**config.mk**
```make
export PLATFORM = ihp-sg13g2
export DESIGN_NAME = tqvp_bus_master
export DESIGN_NICKNAME = d
export VERILOG_FILES = /design/src/rtl/tqvp_bus_pkg.sv /design/src/rtl/tqvp_bus_timer.sv /design/src/rtl/tqvp_bus_master.sv
export SDC_FILE = /design/constraint.sdc
export NUM_CORES = 1
export LEC_CHECK = 0
export ABC_AREA = 1
export BUFFER_PORTS_ARGS = -buffer_cell sg13g2_buf_2
export CAP_MARGIN = 30
export CORE_MARGIN = 22
export CORE_UTILIZATION = 45
export CTS_CLUSTER_DIAMETER = 50
export DETAILED_ROUTE_END_ITERATION = 12
export PLACE_DENSITY = 0.75
export SLEW_MARGIN = 20
export SYNTH_ARGS = -nofsm -noshare
export SYNTH_HDL_FRONTEND = slang
export SYNTH_SLANG_ARGS = --single-unit
export TNS_END_PERCENT = 20
```
**constraint.sdc**
```tcl
create_clock -name clk -period 2.2 [get_ports clk]
set_input_delay 0.33 -clock clk [delete_from_list [all_inputs] [get_ports clk]]
set_output_delay 0.33 -clock clk [all_outputs]
set_load 0.05 [all_outputs]
```
**src/rtl/tqvp_bus_pkg.sv**
```systemverilog
// Shared types for the TinyQV peripheral bus master: size codes, FSM states and read-data masking.
package tqvp_bus_pkg;

   localparam logic [1:0] SIZE_BYTE = 2'b00;
   localparam logic [1:0] SIZE_HALF = 2'b01;
   localparam logic [1:0] SIZE_WORD = 2'b10;
   localparam logic [1:0] SIZE_NONE = 2'b11;

   typedef enum logic [1:0] {
      IDLE      = 2'd0,
      WRITE     = 2'd1,
      READ_WAIT = 2'd2,
      RESP      = 2'd3
   } bus_state_e;

   // Zero-extends the addressed lanes of a peripheral read; an illegal size yields 0.
   function automatic logic [31:0] size_mask(input logic [1:0] size, input logic [31:0] data);
      case (size)
         SIZE_BYTE: return {24'h0, data[7:0]};
         SIZE_HALF: return {16'h0, data[15:0]};
         SIZE_WORD: return data;
         default:   return 32'h0;
      endcase
   endfunction

endpackage

```
**src/rtl/tqvp_bus_timer.sv**
```systemverilog
// Read-wait counter for the bus master; only built when TQVP_BUS_TIMEOUT_EN is defined.
module tqvp_bus_timer #(
   parameter int TIMEOUT_CYCLES = 16
) (
   input  logic clk,
   input  logic rst,
   input  logic clear,
   input  logic enable,
   output logic expire
);

   localparam logic [7:0] LAST_COUNT = 8'(TIMEOUT_CYCLES - 1);

   logic [7:0] count_q;
   logic [7:0] count_d;

   always_comb begin
      count_d = count_q;
      if (clear) begin
         count_d = 8'h0;
      end else if (enable) begin
         count_d = count_q + 8'h1;
      end
   end

   // Expire fires during the wait cycle that brings the count up to TIMEOUT_CYCLES.
   assign expire = enable && (count_q == LAST_COUNT);

   always_ff @(posedge clk or posedge rst) begin
      if (rst) begin
         count_q <= 8'h0;
      end else begin
         count_q <= count_d;
      end
   end

endmodule

```
**src/rtl/tqvp_bus_master.sv**
```systemverilog
// Single-command initiator for the TinyQV peripheral bus; define TQVP_BUS_TIMEOUT_EN to abort stalled reads.
module tqvp_bus_master
   import tqvp_bus_pkg::*;
#(
   parameter int TIMEOUT_CYCLES = 16
) (
   input  logic        clk,
   input  logic        rst,
   input  logic        cmd_valid,
   output logic        cmd_ready,
   input  logic        cmd_write,
   input  logic [1:0]  cmd_size,
   input  logic [5:0]  cmd_addr,
   input  logic [31:0] cmd_wdata,
   output logic        rsp_valid,
   input  logic        rsp_ready,
   output logic [31:0] rsp_rdata,
   output logic        rsp_err,
   output logic [5:0]  address,
   output logic [31:0] data_in,
   output logic [1:0]  data_write_n,
   output logic [1:0]  data_read_n,
   input  logic [31:0] data_out,
   input  logic        data_ready
);

   if (TIMEOUT_CYCLES < 1 || TIMEOUT_CYCLES > 255) begin : g_bad_timeout
      $error("tqvp_bus_master: TIMEOUT_CYCLES must be in 1..255");
   end

   bus_state_e  state_q, state_d;
   logic [1:0]  size_q, size_d;
   logic [5:0]  address_q, address_d;
   logic [31:0] data_in_q, data_in_d;
   logic [1:0]  write_n_q, write_n_d;
   logic [1:0]  read_n_q, read_n_d;
   logic [31:0] rsp_rdata_q, rsp_rdata_d;
   logic        rsp_err_q, rsp_err_d;
   logic        timer_clear;
   logic        timeout_c;

`ifdef TQVP_BUS_TIMEOUT_EN
   tqvp_bus_timer #(
      .TIMEOUT_CYCLES(TIMEOUT_CYCLES)
   ) u_timer (
      .clk    (clk),
      .rst    (rst),
      .clear  (timer_clear),
      .enable ((state_q == READ_WAIT) && !data_ready),
      .expire (timeout_c)
   );
`else
   assign timeout_c = 1'b0;
`endif

   // NOTE: every signal gets a default before the case so no path leaves one unassigned (no latches).
   always_comb begin
      state_d     = state_q;
      size_d      = size_q;
      address_d   = address_q;
      data_in_d   = data_in_q;
      write_n_d   = SIZE_NONE;
      read_n_d    = SIZE_NONE;
      rsp_rdata_d = rsp_rdata_q;
      rsp_err_d   = rsp_err_q;
      timer_clear = 1'b0;

      case (state_q)
         IDLE: begin
            if (cmd_valid) begin
               address_d = cmd_addr;
               data_in_d = cmd_wdata;
               size_d    = cmd_size;
               if (cmd_size == SIZE_NONE) begin
                  state_d     = RESP;
                  rsp_err_d   = 1'b1;
                  rsp_rdata_d = 32'h0;
               end else if (cmd_write) begin
                  state_d   = WRITE;
                  write_n_d = cmd_size;
               end else begin
                  state_d     = READ_WAIT;
                  read_n_d    = cmd_size;
                  timer_clear = 1'b1;
               end
            end
         end
         WRITE: begin
            state_d     = RESP;
            rsp_err_d   = 1'b0;
            rsp_rdata_d = 32'h0;
         end
         READ_WAIT: begin
            // data_ready takes priority over a timeout landing on the same cycle.
            if (data_ready) begin
               state_d     = RESP;
               rsp_err_d   = 1'b0;
               rsp_rdata_d = size_mask(size_q, data_out);
            end else if (timeout_c) begin
               state_d     = RESP;
               rsp_err_d   = 1'b1;
               rsp_rdata_d = 32'h0;
            end else begin
               read_n_d = size_q;
            end
         end
         RESP: begin
            if (rsp_ready) begin
               state_d = IDLE;
            end
         end
      endcase
   end

   // NOTE: sequential state uses non-blocking assignments so all flops update from pre-edge values.
   always_ff @(posedge clk or posedge rst) begin
      if (rst) begin
         state_q     <= IDLE;
         size_q      <= SIZE_NONE;
         address_q   <= 6'h0;
         data_in_q   <= 32'h0;
         write_n_q   <= SIZE_NONE;
         read_n_q    <= SIZE_NONE;
         rsp_rdata_q <= 32'h0;
         rsp_err_q   <= 1'b0;
      end else begin
         state_q     <= state_d;
         size_q      <= size_d;
         address_q   <= address_d;
         data_in_q   <= data_in_d;
         write_n_q   <= write_n_d;
         read_n_q    <= read_n_d;
         rsp_rdata_q <= rsp_rdata_d;
         rsp_err_q   <= rsp_err_d;
      end
   end

   assign cmd_ready    = (state_q == IDLE) && !rst;
   assign rsp_valid    = (state_q == RESP);
   assign rsp_rdata    = rsp_rdata_q;
   assign rsp_err      = rsp_err_q;
   assign address      = address_q;
   assign data_in      = data_in_q;
   assign data_write_n = write_n_q;
   assign data_read_n  = read_n_q;

endmodule
```
**ihp-sg13g2_excerpts/config.mk**
```make
# From ihp-sg13g2/config.mk (excerpt)
# A value set with ?= is a default, which the design's own settings replace.
export DONT_USE_CELLS += \
sg13g2_lgcp_1 \
sg13g2_sighold \
sg13g2_slgcp_1 \
sg13g2_dfrbp_2
export CORE_MARGIN ?= 17.5
export PLACE_DENSITY ?= 0.65
export MIN_ROUTING_LAYER    ?= Metal2
export MAX_ROUTING_LAYER    ?= Metal5
```
**ihp-sg13g2_excerpts/tech.lef**
```lef
# From ihp-sg13g2/lef/sg13g2_tech.lef (excerpt)
LAYER Metal2
  TYPE ROUTING ;
  DIRECTION VERTICAL ;
  PITCH 0.48 ;
  WIDTH 0.20 ;
END Metal2
LAYER Metal3
  TYPE ROUTING ;
  DIRECTION HORIZONTAL ;
  PITCH 0.42 ;
  WIDTH 0.20 ;
END Metal3
LAYER Metal4
  TYPE ROUTING ;
  DIRECTION VERTICAL ;
  PITCH 0.48 ;
  WIDTH 0.20 ;
END Metal4
LAYER Metal5
  TYPE ROUTING ;
  DIRECTION HORIZONTAL ;
  PITCH 0.42 ;
  WIDTH 0.20 ;
END Metal5
# From ihp-sg13g2/lef/sg13g2_stdcell.lef (excerpt)
SITE CoreSite
  CLASS CORE ;
  SIZE 0.48 BY 3.78 ;
END CoreSite
```
**ihp-sg13g2_excerpts/setRC.tcl**
```tcl
# From ihp-sg13g2/setRC.tcl (excerpt)
# Resistance in kohm and capacitance in pF, per um of wire. Final timing uses extracted values instead.
set_layer_rc -layer Metal2 -resistance 2.53519E-03 -capacitance 1.69121E-04
set_layer_rc -layer Metal3 -resistance 1.54329E-03 -capacitance 1.82832E-04
set_layer_rc -layer Metal4 -resistance 6.31424E-04 -capacitance 1.66454E-04
set_layer_rc -layer Metal5 -resistance 6.84051E-04 -capacitance 8.57431E-05
set_wire_rc -signal -resistance 2.07259E-03 -capacitance 1.73072E-04
set_wire_rc -clock -resistance 2.48603E-03 -capacitance 1.44812E-04
```
**ihp-sg13g2_excerpts/cells.lib**
```liberty
/* Excerpt of the cell library that the flow read, with its values unchanged. Cells: for some kinds
   of gate, the type with the most total area after synthesis (run 1). It also covers part of the
   worst setup path after layout (run 1). Some of that path's arcs have their delay table, with only
   the index points near the path's slews and loads. Of an arc's conditions, only those that set its
   delay on the path are kept. Further tables are examples, with their first few index points only.
   Other cells, attributes and tables are omitted. */
/* ihp-sg13g2/lib/sg13g2_stdcell_typ_1p20V_25C.lib */
library (sg13g2_stdcell_typ_1p20V_25C) {
  delay_model : table_lookup;
  capacitive_load_unit (1,pf);
  leakage_power_unit : "1pW";
  time_unit : "1ns";
  voltage_unit : "1V";
  nom_temperature : 25;
  nom_voltage : 1.2;
  operating_conditions (sg13g2_stdcell_typ_1p20V_25C) {
    process : 1;
    temperature : 25;
    voltage : 1.2;
  }
  lu_table_template (TIMING_DELAY_7x7ds1) {
    variable_1 : input_net_transition;
    variable_2 : total_output_net_capacitance;
  }
  power_lut_template (passive_POWER_7x1ds1) {
    variable_1 : input_transition_time;
  }
  cell (sg13g2_buf_1) {
    area : 7.2576;
    pin (X) {
      direction : "output";
      function : "A";
      timing () {
        related_pin : "A";
        timing_sense : positive_unate;
        timing_type : combinational;
        cell_fall (TIMING_DELAY_7x7ds1) {
          index_1 ("0.0186, 0.0966, 0.174, 0.3294");
          index_2 ("0.039, 0.0648, 0.108");
          values ( \
            "0.142774, 0.200168, 0.296146", \
            "0.177085, 0.234525, 0.330515", \
            "0.198522, 0.256115, 0.352066", \
            "0.229552, 0.287209, 0.383192" \
          );
        }
      }
    }
    pin (A) {
      direction : "input";
      capacitance : 0.00226339;
    }
  }
  cell (sg13g2_dfrbpq_1) {
    area : 48.9888;
    cell_leakage_power : 510.516;
    pin (Q) {
      direction : "output";
      function : "IQ";
      timing () {
        related_pin : "CLK";
        timing_sense : non_unate;
        timing_type : rising_edge;
        cell_fall (TIMING_DELAY_7x7ds1) {
          index_1 ("0.0186, 0.0966");
          index_2 ("0.001, 0.0234, 0.039");
          values ( \
            "0.154285, 0.209118, 0.243731", \
            "0.191894, 0.246853, 0.281603" \
          );
        }
      }
    }
    pin (CLK) {
      direction : "input";
      capacitance : 0.00276968;
      internal_power () {
        rise_power (passive_POWER_7x1ds1) {
          index_1 ("0.0186, 0.0966");
          values ( \
            "0.0110468, 0.0106605" \
          );
        }
      }
    }
    pin (D) {
      direction : "input";
      capacitance : 0.00141962;
    }
    pin (RESET_B) {
      direction : "input";
      capacitance : 0.00508666;
    }
    ff (IQ,IQN) {
      clear : "RESET_B'";
      clocked_on : "CLK";
      next_state : "D";
    }
  }
  cell (sg13g2_inv_1) {
    area : 5.4432;
    cell_leakage_power : 63.0032;
    pin (Y) {
      direction : "output";
      function : "!(A)";
    }
    pin (A) {
      direction : "input";
      capacitance : 0.00286745;
    }
  }
  cell (sg13g2_mux2_1) {
    area : 18.144;
    cell_leakage_power : 246.339;
    pin (X) {
      direction : "output";
      function : "(!S*A0)+(S*A1)";
      timing () {
        related_pin : "S";
        timing_sense : negative_unate;
        timing_type : combinational;
        when : "(A0 * !A1)";
        cell_rise (TIMING_DELAY_7x7ds1) {
          index_1 ("0.0966, 0.174, 0.3294");
          index_2 ("0.001, 0.0234");
          values ( \
            "0.148863, 0.218209", \
            "0.169573, 0.238893", \
            "0.198968, 0.268352" \
          );
        }
      }
    }
    pin (A0) {
      direction : "input";
      capacitance : 0.00278055;
    }
    pin (A1) {
      direction : "input";
      capacitance : 0.00288461;
    }
    pin (S) {
      direction : "input";
      capacitance : 0.00505031;
    }
  }
  cell (sg13g2_nand2_1) {
    area : 7.2576;
    cell_leakage_power : 81.2456;
    pin (Y) {
      direction : "output";
      function : "!(A*B)";
    }
    pin (A) {
      direction : "input";
      capacitance : 0.00288593;
    }
    pin (B) {
      direction : "input";
      capacitance : 0.00297812;
    }
  }
  cell (sg13g2_nor2_1) {
    area : 7.2576;
    cell_leakage_power : 82.9235;
    pin (Y) {
      direction : "output";
      function : "!(A+B)";
      timing () {
        related_pin : "B";
        timing_sense : negative_unate;
        timing_type : combinational;
        cell_rise (TIMING_DELAY_7x7ds1) {
          index_1 ("0.0186, 0.0966, 0.174, 0.3294");
          index_2 ("0.001, 0.0234");
          values ( \
            "0.0354437, 0.167884", \
            "0.0583183, 0.203188", \
            "0.0706742, 0.236449", \
            "0.0875366, 0.294866" \
          );
        }
      }
    }
    pin (A) {
      direction : "input";
      capacitance : 0.00304068;
    }
    pin (B) {
      direction : "input";
      capacitance : 0.00291906;
    }
  }
}
```
-- Cells and area after synthesis (run 1), for the excerpt's cell types
- instances and area (cell ; count ; total area (um^2)):
    dfrbpq_1 ; 79 ; 3870.1
    nand2_1 ; 97 ; 704.0
    mux2_1 ; 38 ; 689.5
    nor2_1 ; 19 ; 137.9
    inv_1 ; 18 ; 98.0
    buf_1 ; 4 ; 29.0
    types not in the excerpt (12) ; 88 ; 887.2
    all cells ; 343 ; 6415.7

-- Cell delays on the worst setup path of the routed design (run 1)
With extracted wires. A load is pins plus wire; the timer also models wire resistance, so a delay can differ from the table's value at that load.
- kind: register -> register
- clock arrival at the launching flip-flop: 0.3284 ns
- arcs (cell ; arc ; edges ; input wire delay (ns) ; slew at the input (ns) ; fanout ; output load (pF) ; cell delay (ns) ; output arrival (ns)):
    dfrbpq_1 ; CLK->Q ; rise->fall ; 0.0000 ; 0.0322 ; 7 ; 0.0323 ; 0.2351 ; 0.5635
    nor2_1 ; B->Y ; fall->rise ; 0.0005 ; 0.1045 ; 4 ; 0.0157 ; 0.1558 ; 0.7198
    nand2_1 ; A->Y ; rise->fall ; 0.0000 ; 0.1519 ; 6 ; 0.0282 ; 0.2116 ; 0.9314
    buf_1 ; A->X ; fall->fall ; 0.0002 ; 0.1802 ; 8 ; 0.0402 ; 0.2019 ; 1.1336
    buf_1 ; A->X ; fall->fall ; 0.0009 ; 0.1303 ; 8 ; 0.0574 ; 0.2268 ; 1.3613
    mux2_1 ; S->X ; fall->rise ; 0.0006 ; 0.1820 ; 1 ; 0.0063 ; 0.1875 ; 1.5494
- arrival: 1.5495 ns
- required time: 2.4112 ns
- setup slack: 0.8617 ns

==> results of run 1 <==
[flip-flops by register name, summed over array words and instances, names as in the netlist]
register	count
address	6
data_in	32
data_read_n	2
data_write_n	2
rsp_err	1
rsp_rdata	32
size_q	2
state_q	2
[worst max-delay path by stage]
stage,from,to,slack [ns],depth (start not counted)
after floorplan,rst,address[0]$_DFFE_PP0P_,0.29,1
after global placement,data_ready,rsp_rdata[12]$_DFFE_PP0P_,0.89,8
after detailed placement,data_ready,rsp_rdata[11]$_DFFE_PP0P_,0.83,8
after CTS,state_q[1]$_DFFE_PP0P_,data_in[31]$_DFFE_PP0P_,0.86,5
after global routing,state_q[1]$_DFFE_PP0P_,data_in[21]$_DFFE_PP0P_,0.74,5
final,state_q[1]$_DFFE_PP0P_,data_in[21]$_DFFE_PP0P_,0.86,5
[layout make-up]
cell class,count,share of cell area (%)
clock buffer,17,4.74
multi-input combinational,226,26.6
clock inverter,1,0.0659
timing repair buffer,193,20.4
inverter,20,1.36
sequential,79,46.8
[routing by layer]
layer | up-vias | GRT usage, %
Metal1 | 1560 | -
Metal2 | 1334 | 20.4
Metal3 | 30 | 11.2
Metal4 | 0 | 0.0863
Metal5 | - | 0
[cells in the mapped netlist]
cell type	instances
buf_8	3
nand3_1	40
buf_4	6
nor2_1	19
inv_1	18
nand2_1	97
nand2_2	2
nor3_1	12
xnor2_1	2
nor2b_1	8
o21ai_1	4
nor2_2	1
inv_2	2
buf_1	4
buf_2	5
dfrbpq_1	79
mux2_1	38
nand2b_1	3
[report_power, final]
group / switching, uW / total, uW / internal (uW)
logic: 1680 / 2430 / 750
clock network: 355 / 904 / 549
registers: 212 / 2950 / 2740
[cells by family after synthesis]
kind of cell | Yosys count | synth area share (%)
compound gates | 4 | 0.566
xor+xnor | 2 | 0.452
buf+inv | 38 | 5.37
flops | 79 | 60.3
mux | 38 | 10.7
simple gates | 182 | 22.5
[metrics by stage]
stage	util (%)	worst slack, ns	std cells	cell area (um^2)	hold WS, ns
2_1_floorplan	-	0.291	343	6420	0.306
3_3_place_gp	56.4	0.892	518	7870	0.278
3_5_place_dp	56.4	0.828	518	7870	0.279
4_1_cts	59.2	0.859	536	8260	0.147
5_1_grt	59.2	0.740	536	8260	0.136
6_report	59.2	0.862	536	8260	0.162
==> key figures, run 1 <==
Power and ir drop
  • Lkg Pwr: 0.405 uW
  • Total power: 6290 uW
  • Worst vdd ir: 8.07 mV
  • PD cells: 761 mW/mm^2

Drt
  • DR vias: a little under 3000
  • Final WL: 14900 um
  • WL Metal2: 8480 um
  • Vias/cell: about 5.5
  • Metal3 WL: 6230 um
  • Post-DRT Antenna Nets: 0
  • Highest routed layer: Metal4
  • Metal4 WL: 186 um
  • First-pass DRT Iterations: 4
  • Initial DRC Count: 129
  • DRC Markers: 0
  • Wire per inst: 27.8 um

Floorplanning
  • Tap Cells: 0
  • Die area: 0.0267 mm^2
  • CORE AREA: between 0.01 and 0.015 mm^2
  • Die Width: 163 um
  • Top Ports: around 160
  • Std-Cell Rows: 31
  • Die H: between 150 and 200 um
  • Initial Utilization: 46.0%

Timing
  • Measured slew at the worst slew-check pin: between 0.4 and 0.5 ns
  • Minimum clock period: 1.34 ns
  • Setup Skew: approximately 0.0023 ns
  • RSZ-0062 raised after global routing: false
  • Period utilisation layout: about three fifths
  • Post-Route Setup TNS: 0 ns
  • Fmax: 0.747 GHz
  • Pins over their fanout limit: 1
  • Slew HR: 82.9%
  • Setup Viol. Count Final: 0
  • Fin. max-slew vios: 0
  • Fin. Hold Viols: 0

Critical path
  • R2R cell count: 5
  • Cell mode on critical path: buf_1
  • Delay-heaviest family, CP: buffers and inverters
  • Worst path cell trace: nor2_1, nand2_1, buf_1, buf_1, mux2_1
  • Data required, critical path: 2.41 ns
  • Bufs and invs on worst path: 2
  • Worst path slowest cell: dfrbpq_1
  • Setup CP Type: flop to flop
  • Critical path arrival: 1.55 ns
  • Critical Path Max Stage Delay: 0.24 ns
  • Crit path max fanout: 8
  • Setup slack, reg-to-reg: 0.86 ns
  • Crit path launch type: flop
  • Critical R2R Launch: state_q[1]$_DFFE_PP0P_
  • Setup crit end kind: flop
  • Worst reg2reg endpoint: data_in[21]$_DFFE_PP0P_

Layout
  • Area taken by multi-input logic gates: about 0.0022 mm^2
  • Most common cell after layout, fill and taps aside: buf_2
  • FILL cells: approximately 760
  • # diodes: 0
  • Commonest non-fill, non-tap cells in the layout: buf_2, nand2_1, dfrbpq_1
  • Share of cells above drive strength 1: 33.2%
  • Register area: 0.00387 mm^2
  • Layout Nets: 615
  • Area Overhead vs Synth: 28.8%

Clock network
  • H-tree depth: 4
  • Total CTS buffers: 17
  • CTS tree: built
  • Cts repair resizes: 0
  • Cts hold-fix bufs: 0
  • Clk sinks: 79
  • Post-CTS setup buffers: 0
  • Clock Latency Late Sink: 0.33 ns
  • CTS root buffer: buf_4
  • Clock Pin Slew Worst Setup and Hold Paths: 0.03 ns
  • Clock Path Buffers: 2

Synthesis
  • Top cell type's share of synthesized area: between 60 and 70%
  • Unique cell type count in the Yosys netlist: 18
  • Warnings, synthesis: 1
  • Sequential-to-total area share from yosys stat: about 60%
  • Syn Nets: 421
  • Seq cells post-synth: 79
  • Synth area leader: dfrbpq_1
  • Largest cells by area after synthesis: dfrbpq_1, nand2_1, mux2_1
  • Syn avg cell area: approximately 19 um^2
  • Cells after synthesis: 343
  • Post-synthesis instance area: about 0.0064 mm^2

Status
  • Run status: finished, violations left
  • Failing checks: max-fanout violations

Global routing
  • Largest net degree at the start of global routing: 17
  • Total grt overflow: 0
  • First-pass GRT wire length: approximately 22000 um
  • Vias in the first global route: 3077
  • Initial antenna violation count: 0
  • Global Route Usage Sum: 7.62%

Flow run
  • Max Cap Violations: 0

Hold path
  • Hold depth: 2
  • Hold Startpoint: cmd_size[1]
  • Hold Path Class: input pin to flop
  • Min-Delay Endpoint: data_write_n[1]$_DFF_PP1_

Placed design
  • Routability cong.: 0.552
  • Port buffer count: ~150
  • DP HPWL: 12300 um
No activity file was read; power rests on OpenSTA's default activity.
==> run 2: changes to the inputs <==
Settings changed: PLACE_DENSITY 0.75 to 0.78.
Clock period 2.2 ns to 1.1 ns, I/O delays scaled along.
==> run 2 against run 1 <==
Compared with the run above: final cell count rose by 3.2%; worst hold slack worse by 0.14 ns; combinational power grew 110%; wire length increased by 4.1%; the run still ends with max-fanout violations unresolved; critical path depth rose by 1.
==> key figures, run 2 (synthesis results as in run 1) <==
Status
  • Run status: finished, violations left
  • Failing checks: max-fanout violations

Hold path
  • Hold depth: 2
  • Min-Delay Endpoint: data_write_n[0]$_DFF_PP1_
  • Hold Path Class: input pin to flop
  • Hold Startpoint: cmd_size[0]

Critical path
  • Critical path arrival: 1.25 ns
  • Crit path launch type: flop
  • Critical Path Max Stage Delay: 0.22 ns
  • Data required, critical path: 1.31 ns
  • Crit path max fanout: 8
  • Critical R2R Launch: state_q[0]$_DFFE_PP0P_
  • Worst path cell trace: nor2_2, nand2_1, buf_4, buf_2, buf_2, mux2_1
  • R2R cell count: 6
  • Cell mode on critical path: buf_2
  • Worst reg2reg endpoint: data_in[9]$_DFFE_PP0P_
  • Setup CP Type: flop to flop
  • Setup crit end kind: flop
  • Setup slack, reg-to-reg: about 0.061 ns
  • Worst path slowest cell: dfrbpq_2

Global routing
  • Total grt overflow: 0
  • Vias in the first global route: 3072
  • Initial antenna violation count: 0
  • Largest net degree at the start of global routing: 17
  • First-pass GRT wire length: 22400 um
  • Global Route Usage Sum: between 7 and 8%

Layout
  • Layout Nets: approximately 630
  • Commonest non-fill, non-tap cells in the layout: buf_2, nand2_1, dfrbpq_1
  • Area Overhead vs Synth: 34.2%
  • Most common cell after layout, fill and taps aside: buf_2
  • Final core occ: 61.7%
  • FILL cells: ~720
  • Design area: roughly 0.0086 mm^2
  • Share of cells above drive strength 1: 36.2%
  • # diodes: 0

Drt
  • Initial DRC Count: 134
  • DRC Markers: 0
  • First-pass DRT Iterations: 4
  • Final WL: 15500 um
  • Post-DRT Antenna Nets: 0
  • Vias/cell: 5.38
  • DR vias: 2973
  • Wire per inst: 28.0 um

Floorplanning
  • Std-Cell Rows: 31
  • CORE AREA: 0.0139 mm^2
  • Top Ports: 155
  • Initial Utilization: 46.0%
  • Die H: between 150 and 200 um
  • Die area: 0.0267 mm^2
  • Die Width: 163 um
  • Tap Cells: 0

Timing
  • Period utilisation layout: 94.4%
  • Post-Route Setup TNS: 0 ns
  • Minimum clock period: approximately 1.0 ns
  • Setup Skew: 0.00430 ns
  • Fin. max-slew vios: 0
  • Measured slew at the worst slew-check pin: 0.323 ns
  • Slew HR: 87.1%
  • Fmax: 0.963 GHz
  • Pins over their fanout limit: 1
  • Setup Viol. Count Final: 0
  • Fin. Hold Viols: 0

Clock network
  • Clock Path Buffers: 2
  • H-tree depth: 4
  • Clock Pin Slew Worst Setup and Hold Paths: 0.03 ns
  • Clk sinks: 79
  • CTS tree: built
  • CTS root buffer: buf_4
  • Clock Latency Late Sink: 0.33 ns
  • Total CTS buffers: 17

Placed design
  • Routability cong.: between 0.5 and 0.6
  • DP HPWL: 12500 um
  • Dpl cell area: 0.00798 mm^2
  • Port buffer count: roughly 150

Power and ir drop
  • Worst vdd ir: 23.3 mV
  • PD cells: 1500 mW/mm^2
  • Lkg Pwr: 0.394 uW

Flow run
  • Max Cap Violations: 0
-- run 2: layout make-up --
cell class                      count  area [um^2]  share of cell area (%)
Clock buffer                       17          392                    4.55
Clock inverter                      1         5.44                  0.0632
Inverter                           20          114                    1.33
Multi-Input combinational cell    226         2220                    25.8
Sequential cell                    79         3870                    45.0
Timing Repair Buffer              210         2000                    23.3
-- run 2: what timing repair did --
action                                  in CTS  in global routing
pin swaps                                    0                  1
setup buffers                                0                  2
resized for setup                            2                 10
hold buffers                                 1                 10
hold endpoints to repair                     1                 10
endpoints found under the setup margin      10                 49
-- run 2: per-layer routing --
metal | GRT usage, % | vias up | routed length, um
Metal5 | 0 | - | 0
Metal4 | 0.190 | 0 | 133
Metal3 | 11.0 | 18 | 6110
Metal2 | 20.6 | 1354 | 9260
Metal1 | - | 1601 | -
-- run 2: worst max-delay path by stage --
| stage | from | to | slack [ns] | depth (start not counted) |
|---|---|---|---|---|
| floorplan | rst | address[0]$_DFFE_PP0P_ | 0.04 | 1 |
| global route | state_q[0]$_DFFE_PP0P_ | data_in[6]$_DFFE_PP0P_ | -0.01 | 6 |
| finish | state_q[0]$_DFFE_PP0P_ | data_in[9]$_DFFE_PP0P_ | 0.06 | 6 |
| global placement | state_q[1]$_DFFE_PP0P_ | data_in[12]$_DFFE_PP0P_ | 0.09 | 5 |
| detailed placement | state_q[1]$_DFFE_PP0P_ | data_in[13]$_DFFE_PP0P_ | -0.06 | 6 |
| CTS | state_q[1]$_DFFE_PP0P_ | rsp_valid | -0.009 | 3 |
-- run 2: power breakdown --
part	total [uW]	internal [uW]	switching, uW
clock	1820	1100	727
combinational	5190	1750	3440
sequential	5910	5490	425
total	12900	8330	4600
-- run 2: worst max-delay path: cells and delay by family, from the launching register on --
kind | cells | cell delay [ns]
simple gates | 2 | 0.20
mux | 1 | 0.16
buf+inv | 3 | 0.34
flops | 1 | 0.22
-- run 2: through the flow --
step / total power (uW) / hold WS, ns / setup slack, ns / cells
after global placement: 10900 / 0.277 / 0.0944 / 521
after detailed placement: 11100 / 0.280 / -0.0576 / 522
after CTS: 12900 / 0.00878 / -0.00856 / 541
after floorplan: 9440 / 0.223 / 0.0397 / 343
final: 12900 / 0.0267 / 0.0614 / 553
after global routing: 13500 / 0.000359 / -0.0116 / 553
